$ cat src/rtl/spi_command_sequencer.sv
`default_nettype none
// ============================================================================
// Module      : spi_command_sequencer
// Description : Frame-level command decoder behind spi_rx. The first byte of
//               each chip-select frame selects a register write burst or a
//               prefetched register read stream.
//               Optional macro: SPI_CMD_SEQ_AUTOINC_EN (burst address increment).
// Revision    : 1.0 - initial release
// ============================================================================
module spi_command_sequencer #(
    parameter int          ADDR_WIDTH  = 7,
    parameter logic [7:0]  STATUS_BYTE = 8'hA5
) (
    input  logic                  clock,
    input  logic                  reset,
    input  logic                  active,
    input  logic                  in_data_valid,
    input  logic [7:0]            in_data,
    input  logic                  out_data_ready,
    output logic                  out_data_valid,
    output logic [7:0]            out_data,
    output logic [ADDR_WIDTH-1:0] reg_addr,
    output logic [7:0]            reg_wdata,
    output logic                  reg_write,
    output logic                  reg_read,
    input  logic [7:0]            reg_rdata,
    output logic                  underrun
);

    typedef enum logic [2:0] {
        S_IDLE        = 3'd0,
        S_CMD         = 3'd1,
        S_WRITE       = 3'd2,
        S_READ_FETCH  = 3'd3,
        S_READ_CAP    = 3'd4,
        S_READ_STREAM = 3'd5
    } state_t;

    state_t                r_state;
    logic                  r_active_d;
    logic                  r_first;
    logic [ADDR_WIDTH-1:0] r_addr;
    logic [7:0]            r_tx_buf;
    logic                  r_tx_full;
    logic                  r_out_valid;
    logic [7:0]            r_out_data;
    logic [ADDR_WIDTH-1:0] r_reg_addr;
    logic [7:0]            r_reg_wdata;
    logic                  r_reg_write;
    logic                  r_reg_read;
    logic                  r_underrun;

    logic [ADDR_WIDTH-1:0] w_addr_next;
    logic                  w_xfer;
    logic                  w_status_mode;
    logic                  w_refetch;

`ifdef SPI_CMD_SEQ_AUTOINC_EN
    assign w_addr_next = r_addr + ADDR_WIDTH'(1);
`else
    assign w_addr_next = r_addr;
`endif

    assign w_xfer        = r_out_valid & out_data_ready;
    assign w_refetch     = (r_state == S_READ_FETCH) || (r_state == S_READ_CAP);
    // Command and turnaround bytes carry the status byte; read data begins at byte 2.
    assign w_status_mode = (r_state == S_CMD) || (r_state == S_WRITE) || (r_first && w_refetch);

    always_ff @(posedge clock) begin
        if (reset) begin
            r_state     <= S_IDLE;
            r_active_d  <= 1'b1;
            r_first     <= 1'b0;
            r_addr      <= '0;
            r_tx_buf    <= 8'h00;
            r_tx_full   <= 1'b0;
            r_out_valid <= 1'b0;
            r_out_data  <= 8'h00;
            r_reg_addr  <= '0;
            r_reg_wdata <= 8'h00;
            r_reg_write <= 1'b0;
            r_reg_read  <= 1'b0;
            r_underrun  <= 1'b0;
        end else begin
            r_active_d  <= active;
            r_reg_write <= 1'b0;
            r_reg_read  <= 1'b0;
            if (!active) begin
                r_state     <= S_IDLE;
                r_first     <= 1'b0;
                r_tx_full   <= 1'b0;
                r_out_valid <= 1'b0;
            end else begin
                case (r_state)
                    S_IDLE: begin
                        // Only a fresh rising edge opens a frame; reset leaves r_active_d high.
                        if (!r_active_d) begin
                            r_state    <= S_CMD;
                            r_underrun <= 1'b0;
                        end
                    end
                    S_CMD: begin
                        if (in_data_valid) begin
                            r_addr <= in_data[ADDR_WIDTH-1:0];
                            if (in_data[7]) begin
                                r_state    <= S_READ_FETCH;
                                r_first    <= 1'b1;
                                r_reg_read <= 1'b1;
                                r_reg_addr <= in_data[ADDR_WIDTH-1:0];
                            end else begin
                                r_state <= S_WRITE;
                            end
                        end
                    end
                    S_WRITE: begin
                        if (in_data_valid) begin
                            r_reg_write <= 1'b1;
                            r_reg_addr  <= r_addr;
                            r_reg_wdata <= in_data;
                            r_addr      <= w_addr_next;
                        end
                    end
                    S_READ_FETCH: begin
                        r_state <= S_READ_CAP;
                    end
                    S_READ_CAP: begin
                        r_tx_buf  <= reg_rdata;
                        r_tx_full <= 1'b1;
                        r_first   <= 1'b0;
                        r_addr    <= w_addr_next;
                        r_state   <= S_READ_STREAM;
                    end
                    S_READ_STREAM: begin
                        if (w_xfer) begin
                            r_tx_full  <= 1'b0;
                            r_state    <= S_READ_FETCH;
                            r_reg_read <= 1'b1;
                            r_reg_addr <= r_addr;
                        end
                    end
                    default: r_state <= S_IDLE;
                endcase

                if (w_status_mode) begin
                    if (w_xfer) begin
                        r_out_valid <= 1'b0;
                    end else if (out_data_ready) begin
                        r_out_valid <= 1'b1;
                        r_out_data  <= STATUS_BYTE;
                    end
                end else if (r_state == S_READ_STREAM) begin
                    if (w_xfer) begin
                        r_out_valid <= 1'b0;
                    end else begin
                        r_out_valid <= r_tx_full;
                        r_out_data  <= r_tx_buf;
                    end
                end else begin
                    r_out_valid <= 1'b0;
                    if (w_refetch && out_data_ready) begin
                        r_underrun <= 1'b1;
                    end
                end
            end
        end
    end

    assign out_data_valid = r_out_valid;
    assign out_data       = r_out_data;
    assign reg_addr       = r_reg_addr;
    assign reg_wdata      = r_reg_wdata;
    assign reg_write      = r_reg_write;
    assign reg_read       = r_reg_read;
    assign underrun       = r_underrun;

endmodule
`default_nettype wire

$ cat config.mk
export PLATFORM = asap7
export DESIGN_NAME = spi_command_sequencer
export DESIGN_NICKNAME = d
export VERILOG_FILES = /design/src/rtl/spi_command_sequencer.sv
export SDC_FILE = /design/constraint.sdc
export NUM_CORES = 1
export LEC_CHECK = 0
export ABC_AREA = 1
export BUFFER_PORTS_ARGS = -buffer_cell BUFx4_ASAP7_75t_R
export CAP_MARGIN = 15
export CELL_PAD_IN_SITES_DETAIL_PLACEMENT = 0
export CELL_PAD_IN_SITES_GLOBAL_PLACEMENT = 1
export CORE_MARGIN = 1.5
export CORE_UTILIZATION = 45
export CORNER = WC
export DETAILED_ROUTE_END_ITERATION = 8
export PLACE_DENSITY_LB_ADDON = 0.3
export SYNTH_ARGS = -nofsm -noshare
export SYNTH_HDL_FRONTEND = slang
export SYNTH_SLANG_ARGS = --single-unit
$ cat constraint.sdc
# times in ps, capacitances in fF
create_clock -name clock -period 470 [get_ports clock]
set_input_delay 47 -clock clock [delete_from_list [all_inputs] [get_ports clock]]
set_output_delay 47 -clock clock [all_outputs]
set_load 10 [all_outputs]
==> metrics.csv, run 1 <==
stage,metric,value,unit
clocking,h-tree-depth,2,
layout,area_delta_synth_final,17.6,%
global_route,grt_start_max_net_pins,25,
layout,diodes,0,
critical_path,r2r_cells,8,
yosys,synth_nets,316,
timing,setup_viol_count_final,0,
routing,final_antenna_net_count,0,
yosys,synth_most_common_cell,DFFHQNx1,
yosys,ys.flop_type,DFFHQNx1,
timing,timing.hold.ws,4.27,ps
critical_path,crit_slowest_cell,DFFHQNx2,
timing,slew_viol_final,0,
clocking,cts.path.max_buffers,2,
timing,hold_viol_final,0,
critical_path,timing.rr.end,out_data[7]$_SDFFE_PP0P_,
timing,max_freq,2190,MHz
clocking,root_buffer,BUFx2,
hold_path,hp-start,reset,
floorplanning,core,81.3,um2
power_and_ir_drop,powerDensity,3680,nW/um2
critical_path,cpPeakStageDelay,140,ps
clocking,clk_pin_slew_worst_paths,72,ps
hold_path,worstHoldPathCells,2,
yosys,synth.avg_cell_area,0.129,um2
global_route,grt_pass1_wl,1130,um
layout,postLayoutCoreUtil,55.0,%
critical_path,cp.arrival,519,ps
layout,layout-drive-gt1-share,38.7,%
yosys,ys_seq_area_share,36.8,%
critical_path,crit_type,reg -> reg,
timing,relSlewSlack,29.7,%
timing,tightest_slew,225,ps
critical_path,crit_buf_inv,1,
global_route,grt-ovfl-total,0,
power_and_ir_drop,power,164,uW
flow_run,maxCapViolCount,0,
timing,period_minus_slack,456,ps
placed_design,place_congestion,0.558,
critical_path,path_max_fanout,8,
yosys,synthCells,295,
critical_path,endpoint_kind,flop,
yosys,yosys_warnings,1,
routing,drt_iter0_markers,61,
routing,drc,0,
critical_path,crit_chain,BUFx6f -> NAND2x2 -> NOR2x1 -> OAI21x1 -> NAND2x2 -> AOI21x1 -> OAI21x1 -> AOI21x1,
layout,fillCellCount,449,
yosys,synth_top_area_cell,DFFHQNx1,
run_status,status,"finished, final reports clean",
clocking,clock_latency,87,ps
floorplanning,io_pins,48,
floorplanning,start_util,46.7,%
routing,wl,678,um
layout,fin_nets,371,
yosys,synthTopCellsByCount,"DFFHQNx1 (48), INVx1 (41), NOR2x1 (39), AO21x1 (27), OA21x2 (19)",
power_and_ir_drop,ir_worst_vdd,1390,uV
critical_path,critical-path-top-delay-family,compound AO/OA/AOI/OAI gates,
global_route,grt_usage,5.71,%
routing,wl_per_cell,1.63,um
timing,rsz0062_at_grt,no,
timing,fin_crit_sh,97.0,%
power_and_ir_drop,leakage,0.666,uW
floorplanning,dieArea,149,um2
floorplanning,die_h,12.2,um
floorplanning,die_w,12.2,um
timing,skew,9.51,ps
yosys,async_flop_share,0,%
hold_path,whs_endpoint,out_data[6]$_SDFFE_PP0P_,
floorplanning,rows,33,
critical_path,worst_ep_required_time,533,ps
clocking,tritoncts,built,
critical_path,r2r_slack,14,ps
hold_path,hp-class,in -> reg,
placed_design,io_buffers,47,
timing,setup_tns,0,ps
critical_path,r2r-start,r_state[1]$_SDFFE_PP0P_,
routing,vias_per_cell,6.10,
routing,vias,2543,
clocking,cts.sinks,48,
placed_design,dp_hpwl,508,um
yosys,synth_area,38.0,um2
clocking,numCtsBuffers,5,
yosys,synth_top_area_share,36.8,%
critical_path,startpoint_type,flop,
yosys,synth.distinct_cells,28,
global_route,grt_pass1_vias,2435,
yosys,synth_seq_cells,48,
routing,firstDrtPassIters,2,
yosys,ys_top_cells_by_area,"DFFHQNx1 (37%), NOR2x1 (9.0%), AO21x1 (6.2%)",
-- worst max path at each step --
| stage | start | to | cells past startpoint |
|---|---|---|---|
| 6_report | r_state[1]$_SDFFE_PP0P_ | out_data[7]$_SDFFE_PP0P_ | 8 |
| 5_1_grt | r_state[1]$_SDFFE_PP0P_ | out_data[0]$_SDFFE_PP0P_ | 8 |
| 4_1_cts | r_state[1]$_SDFFE_PP0P_ | out_data[7]$_SDFFE_PP0P_ | 8 |
| 3_5_place_dp | r_state[0]$_SDFFE_PP0P_ | out_data[7]$_SDFFE_PP0P_ | 8 |
| 3_3_place_gp | r_state[0]$_SDFFE_PP0P_ | out_data[4]$_SDFFE_PP0P_ | 8 |
| 2_1_floorplan | r_state[1]$_SDFFE_PP0P_ | reg_addr[2]$_SDFFE_PP0P_ | 10 |
-- logic make-up after synthesis --
| kind of cell | count (synthesis) | synth area share (%) |
|---|---|---|
| compound gates | 82 | 22.6 |
| simple gates | 99 | 28.4 |
| flops | 48 | 36.8 |
| buf+inv | 66 | 12.2 |
-- sequential cells by signal (all words and copies together) (netlist names), 3 cells and up --
name       cells
r_state        3
reg_wdata      8
r_tx_buf       8
out_data       8
r_addr         7
reg_addr       7
-- metal layers --
| metal | wire length, um | GRT usage [%] | up-vias | share of wire (%) |
|---|---|---|---|---|
| M6 | 0 | 0 | 0 | 0 |
| M3 | 320 | 11.2 | 108 | 47 |
| M5 | 34 | 1.97 | 0 | 5.0 |
| M4 | 44 | 1.94 | 30 | 6.5 |
| M2 | 279 | 12.6 | 1367 | 41 |
| M1 | - | - | 1038 | - |
| M7 | 0 | 0 | - | 0 |
-- cell type report --
| cell class | instances | area (um2) | share of cell area, % |
|---|---|---|---|
| clock buffers | 6 | 0.481 | 1.08 |
| clock inverters | 2 | 0.175 | 0.392 |
| inverters | 44 | 2.13 | 4.76 |
| repair buffers | 70 | 6.59 | 14.7 |
| flip-flops and latches | 48 | 14.0 | 31.4 |
| multi-input cells | 181 | 19.4 | 43.4 |
| well taps | 66 | 1.92 | 4.31 |
-- power by group --
group / leakage (uW) / switching (uW) / internal (uW) / total [uW]
registers: 0.122 / 0.543 / 95.9 / 96.5
clock network: 0.00943 / 32.7 / 13.7 / 46.4
logic: 0.534 / 12.3 / 8.59 / 21.4
total: 0.666 / 45.5 / 118 / 164
-- per-stage QoR --
| stage | setup slack (ps) | cell area, um2 | std cells |
|---|---|---|---|
| after floorplan | 80.3 | 38.0 | 295 |
| after global placement | 17.5 | 43.1 | 397 |
| after detailed placement | 8.65 | 43.1 | 397 |
| after CTS | 8.06 | 44.5 | 415 |
| after global routing | 0.621 | 44.7 | 417 |
| final | 14.3 | 44.7 | 417 |
-- placed cells by master, fill, tap and decap left out, types with 8 or more instances in the layout --
cell and count:
OAI21x1 10, INVx1 41, NAND2x1 17, OA211x2 8
AO21x1 27, DFFHQNx1 47, OA21x2 19, BUFx2 24
BUFx4 47, NOR2x1 39, NAND3x1 8, AND2x2 9
AOI21x1 16
-- worst reg2reg max path, stage delays in order, from the launching register on --
cell and delay (ps):
DFFHQNx2 140, BUFx6f 52, NAND2x2 19, NOR2x1 31, OAI21x1 35, NAND2x2 30
AOI21x1 70, OAI21x1 35, AOI21x1 21
-- what timing repair did --
item / in CTS / in global routing
hold buffers: 9 / 2
setup buffers: 1 / 0
endpoints found under the hold margin: 9 / 2
setup endpoints to repair: 8 / 10
gates resized for setup: 0 / 1
No activity file was read; power rests on OpenSTA's default activity.
==> run 2: changes to the inputs <==
--- a/config.mk
+++ b/config.mk
@@ -6,12 +6,13 @@
 export NUM_CORES = 1
 export LEC_CHECK = 0
 export ABC_AREA = 1
+export ABC_CLOCK_PERIOD_IN_PS = 470
 export BUFFER_PORTS_ARGS = -buffer_cell BUFx4_ASAP7_75t_R
 export CAP_MARGIN = 15
 export CELL_PAD_IN_SITES_DETAIL_PLACEMENT = 0
 export CELL_PAD_IN_SITES_GLOBAL_PLACEMENT = 1
 export CORE_MARGIN = 1.5
-export CORE_UTILIZATION = 45
+export CORE_UTILIZATION = 38
 export CORNER = WC
 export DETAILED_ROUTE_END_ITERATION = 8
 export PLACE_DENSITY_LB_ADDON = 0.3
==> run 2 against run 1 <==
Clock power about the same. Clock skew down 0.39 ps. Sequential share of layout area about the same. Highest routed layer unchanged. First-iteration DRC count up 18%. Via count down 6.1%. Maximum frequency up 3.8%. Largest cell class unchanged.
==> metrics.csv, run 2 (same netlist as run 1, synthesis figures left out) <==
stage,metric,value,unit
critical_path,path_max_fanout,9,
critical_path,cp.arrival,501,ps
clocking,ctsHoldBuffers,9,
layout,multi_input_area,19.4,um2
routing,wl,672,um
floorplanning,start_util,39.3,%
placed_design,dp_hpwl,522,um
clocking,cts_resized,0,
routing,drc,0,
clocking,cts_setup_buffers,0,
clocking,tritoncts,built,
timing,fin_crit_sh,93.4,%
placed_design,dp.cells,399,
timing,skew,9.12,ps
timing,timing.hold.ws,9.64,ps
clocking,clk_pin_slew_worst_paths,72,ps
timing,hold_viol_final,0,
run_status,status,"finished, final reports clean",
layout,fin_nets,369,
timing,setup_viol_count_final,0,
layout,area_delta_synth_final,17.6,%
clocking,h-tree-depth,2,
layout,mostFrequentLayoutCell,DFFHQNx1,
timing,period_minus_slack,439,ps
global_route,grt_start_max_net_pins,21,
routing,drt_iter0_markers,72,
power_and_ir_drop,ir_worst_vdd,1540,uV
routing,final_antenna_net_count,0,
layout,fin_area,44.7,um2
power_and_ir_drop,leakage,0.657,uW
global_route,grt_use_m4,2.05,%
critical_path,r2r_slack,31,ps
timing,slew_viol_final,0,
layout,seq_area,14.0,um2
critical_path,startpoint_type,flop,
timing,rsz0062_at_grt,no,
placed_design,io_buffers,47,
global_route,grt-ovfl-total,0,
clocking,clock_latency,86,ps
timing,setup_tns,0,ps
floorplanning,rows,36,
placed_design,place_congestion,0.552,
critical_path,worst_ep_required_time,532,ps
layout,diodes,0,
clocking,numCtsBuffers,5,
clocking,root_buffer,BUFx2,
global_route,grt_pass1_wl,1080,um
routing,vias_per_cell,5.67,
layout,layout-drive-gt1-share,38.1,%
clocking,cts.path.max_buffers,2,
routing,vias,2388,
timing,max_freq,2280,MHz
global_route,m3_usage,9.47,%
floorplanning,die_w,13.0,um
floorplanning,io_pins,48,
flow_run,maxCapViolCount,0,
layout,postLayoutCoreUtil,46.3,%
clocking,cts.sinks,48,
critical_path,crit_type,reg -> reg,
floorplanning,dieArea,169,um2
global_route,grt_pass1_vias,2324,
hold_path,hp-class,in -> reg,
placed_design,placed_area,43.0,um2
global_route,gr-usage-m2,11.1,%
timing,tightest_slew,202,ps
routing,firstDrtPassIters,3,
layout,final_cell_mix,"DFFHQNx1 (48), BUFx4 (47), INVx1 (41), NOR2x1 (39), AO21x1 (27)",
floorplanning,die_h,13.0,um
power_and_ir_drop,powerDensity,3680,nW/um2
layout,fin_cells,421,
critical_path,endpoint_kind,flop,
layout,fillCellCount,534,
floorplanning,core,96.6,um2
global_route,grt_busiest_layer,M2,
routing,wl_per_cell,1.60,um
global_route,grt_usage,4.96,%
timing,relSlewSlack,36.7,%
==> run 2: worst paths after layout <==
check | from | end | cells after the start
min reg2reg | out_data[7]$_SDFFE_PP0P_ | out_data[7]$_SDFFE_PP0P_ | 3
max reg2reg | r_state[0]$_SDFFE_PP0P_ | out_data[7]$_SDFFE_PP0P_ | 8
min | reg_rdata[6] | r_tx_buf[6]$_SDFFE_PP0P_ | 2
max | r_state[0]$_SDFFE_PP0P_ | out_data[7]$_SDFFE_PP0P_ | 8
==> run 2: metal layers <==
| metal | routed length (um) | vias to the layer above |
|---|---|---|
| M1 | - | 1034 |
| M2 | 283 | 1248 |
| M3 | 317 | 78 |
| M4 | 45 | 28 |
| M5 | 26 | 0 |
| M6 | 0 | 0 |
| M7 | 0 | - |
==> run 2: layout make-up <==
type	count	area share [%]
multi-input combinational	181	43.4
sequential	48	31.3
timing repair buffer	68	14.4
inverter	44	4.77
tap	72	4.70
clock buffer	6	1.08
clock inverter	2	0.392
==> run 2: critical path, stage by stage, from the launching register on <==
cell and delay [ps]:
DFFHQNx1 89, BUFx3 56, NAND2x2 29, NOR2x1 31
OAI21x1 40, NAND2x2 40, AOI21x1 73, OAI21x1 33
AOI21x1 20
==> run 2: power by group <==
| group | internal [uW] | switching (uW) |
|---|---|---|
| clock | 13.7 | 32.5 |
| sequential | 95.9 | 0.490 |
| combinational | 8.78 | 12.4 |
==> run 2: through the flow <==
| step | total power (uW) | setup slack, ps |
|---|---|---|
| final | 164 | 31.1 |
| after global placement | 121 | 39.1 |
| after global routing | 169 | 8.65 |
| after detailed placement | 121 | 34.9 |
| after floorplan | 115 | 80.3 |
| after CTS | 165 | 26.7 |
==> run 3: changes to the inputs <==
--- a/config.mk
+++ b/config.mk
@@ -15,7 +15,7 @@
 export CORE_UTILIZATION = 38
 export CORNER = WC
 export DETAILED_ROUTE_END_ITERATION = 8
-export PLACE_DENSITY_LB_ADDON = 0.3
+export PLACE_DENSITY_LB_ADDON = 0.1
 export SYNTH_ARGS = -nofsm -noshare
 export SYNTH_HDL_FRONTEND = slang
 export SYNTH_SLANG_ARGS = --single-unit
==> run 3 against run 2 <==
Critical path depth is 1 higher. Global-route usage is 0.29 points higher. Combinational power hardly changed. Clock power is 3% lower. Clock skew is 0.20 ps higher. Critical path type unchanged. Sequential share of layout area is 0.16 points lower. Register-to-register slack worse by 8 ps. Count of clock-buffer cells in the layout is 1 lower. Non-clock buffer count is 1 higher.
==> metrics.csv, run 3 (same netlist as run 1, synthesis figures left out) <==
stage,metric,value,unit
clocking,cts.path.max_buffers,2,
layout,layout-drive-gt1-share,38.6,%
critical_path,cp.arrival,513,ps
flow_run,maxCapViolCount,0,
timing,setup_viol_count_final,0,
critical_path,endpoint_kind,flop,
routing,vias_per_cell,5.78,
critical_path,crit_chain,BUFx3 -> INVx8 -> NOR2x2 -> NAND2x2 -> NOR2x2 -> NOR2x2 -> NAND3x2 -> NOR2x1 -> NOR2x2,
timing,relSlewSlack,42.0,%
hold_path,hp-start,reg_rdata[4],
critical_path,cpPeakStageDelay,88,ps
floorplanning,core,96.6,um2
hold_path,whs_endpoint,r_tx_buf[4]$_SDFFE_PP0P_,
layout,final_cell_mix,"BUFx4 (47), DFFHQNx1 (47), INVx1 (41), NOR2x1 (39), AO21x1 (27)",
layout,area_delta_synth_final,18.3,%
critical_path,crit_type,reg -> reg,
critical_path,cpMostUsedCell,NOR2x2,
critical_path,timing.rr.end,reg_addr[2]$_SDFFE_PP0P_,
timing,fin_crit_sh,95.1,%
layout,fillCellCount,517,
critical_path,worst_ep_required_time,536,ps
timing,period_minus_slack,447,ps
critical_path,r2r-start,r_state[1]$_SDFFE_PP0P_,
routing,final_antenna_net_count,0,
clocking,root_buffer,BUFx2,
global_route,grt_start_max_net_pins,19,
layout,fin_nets,370,
clocking,cts.sinks,48,
hold_path,worstHoldPathCells,2,
global_route,grt_pass1_vias,2368,
routing,vias,2441,
layout,seq_area,14.0,um2
routing,wl_per_cell,1.63,um
floorplanning,die_h,13.0,um
power_and_ir_drop,ir_worst_vdd,1410,uV
timing,setup_tns,0,ps
floorplanning,dieArea,169,um2
floorplanning,rows,36,
layout,postLayoutCoreUtil,46.5,%
timing,timing.hold.ws,9.06,ps
critical_path,r2r_cells,9,
clocking,tritoncts,built,
placed_design,place_congestion,0.521,
critical_path,path_max_fanout,14,
timing,tightest_slew,186,ps
global_route,grt-ovfl-total,0,
global_route,grt_pass1_wl,1130,um
power_and_ir_drop,leakage,0.656,uW
layout,diodes,0,
placed_design,io_buffers,47,
critical_path,crit_slowest_cell,DFFHQNx1,
floorplanning,start_util,39.3,%
critical_path,critical-path-top-delay-family,simple AND/OR/NAND/NOR gates,
routing,drc,0,
routing,firstDrtPassIters,3,
clocking,clock_latency,87,ps
timing,max_freq,2240,MHz
timing,skew,9.32,ps
critical_path,startpoint_type,flop,
power_and_ir_drop,powerDensity,3630,nW/um2
clocking,clk_pin_slew_worst_paths,73,ps
clocking,numCtsBuffers,5,
timing,hold_viol_final,0,
critical_path,crit_buf_inv,2,
layout,multi_input_area,19.4,um2
timing,rsz0062_at_grt,no,
run_status,status,"finished, final reports clean",
clocking,h-tree-depth,2,
floorplanning,die_w,13.0,um
global_route,grt_usage,5.25,%
critical_path,r2r_slack,23,ps
floorplanning,io_pins,48,
placed_design,dp_hpwl,533,um
routing,wl,689,um
hold_path,hp-class,in -> reg,
routing,drt_iter0_markers,42,
timing,slew_viol_final,0,
## run 3: changes by cell type in the layout (fill, tap and decap cells not counted)
cell | before | now
BUFx3 | 3 | 2
INVx3 | 1 | 2
DFFHQNx2 | 0 | 1
CKINVDCx5p33 | 0 | 1
BUFx5 | 1 | 0
INVx5 | 2 | 1
BUFx6f | 0 | 1
BUFx2 | 22 | 24
DFFHQNx1 | 48 | 47
BUFx4f | 1 | 0
## run 3: stage by stage
step / worst slack [ps] / instance area (um2) / std cells / total power [uW]
global route: 1.20 / 45.0 / 422 / 169
finish: 23.0 / 45.0 / 422 / 163
detailed placement: 25.4 / 42.7 / 396 / 120
floorplan: 80.3 / 38.0 / 295 / 115
CTS: 12.5 / 44.3 / 414 / 164
global placement: 29.8 / 42.7 / 396 / 121
## run 3: per-layer routing
metal | global-route usage [%] | share of wire (%) | vias to the layer above | wire [um]
M7 | 0 | 0 | - | 0
M6 | 0 | 0 | 0 | 0
M5 | 1.79 | 4.2 | 0 | 29
M4 | 2.05 | 6.4 | 33 | 44
M3 | 10.1 | 47 | 87 | 324
M2 | 11.7 | 42 | 1286 | 290
M1 | - | - | 1035 | -
## run 3: cell type report
class / instances / area share [%]
flip-flops and latches: 48 / 31.2
clock buffers: 5 / 0.811
clock inverters: 3 / 1.04
well taps: 72 / 4.67
repair buffers: 69 / 14.5
multi-input cells: 181 / 43.1
inverters: 44 / 4.74
## run 3: worst max path at each step
stage	start	endpoint	depth (start not counted)
after detailed placement	r_state[2]$_SDFFE_PP0P_	out_data[3]$_SDFFE_PP0P_	6
after floorplan	r_state[1]$_SDFFE_PP0P_	reg_addr[2]$_SDFFE_PP0P_	10
after global placement	r_state[1]$_SDFFE_PP0P_	reg_addr[0]$_SDFFE_PP0P_	9
final	r_state[1]$_SDFFE_PP0P_	reg_addr[2]$_SDFFE_PP0P_	9
after global routing	r_state[1]$_SDFFE_PP0P_	reg_addr[0]$_SDFFE_PP0P_	9
after CTS	r_state[2]$_SDFFE_PP0P_	out_data[3]$_SDFFE_PP0P_	6
## run 3: report_power, final
group          internal (uW)  total, uW  switching [uW]
logic                   8.96       21.9            12.5
clock network           11.7       44.7            33.0
registers               95.9       96.5           0.498
## run 3: timing repair
action	4_1_cts	5_1_grt
resized for setup	0	1
hold buffers	10	7
endpoints found under the hold margin	11	7
setup buffers	0	1
endpoints found under the setup margin	0	9
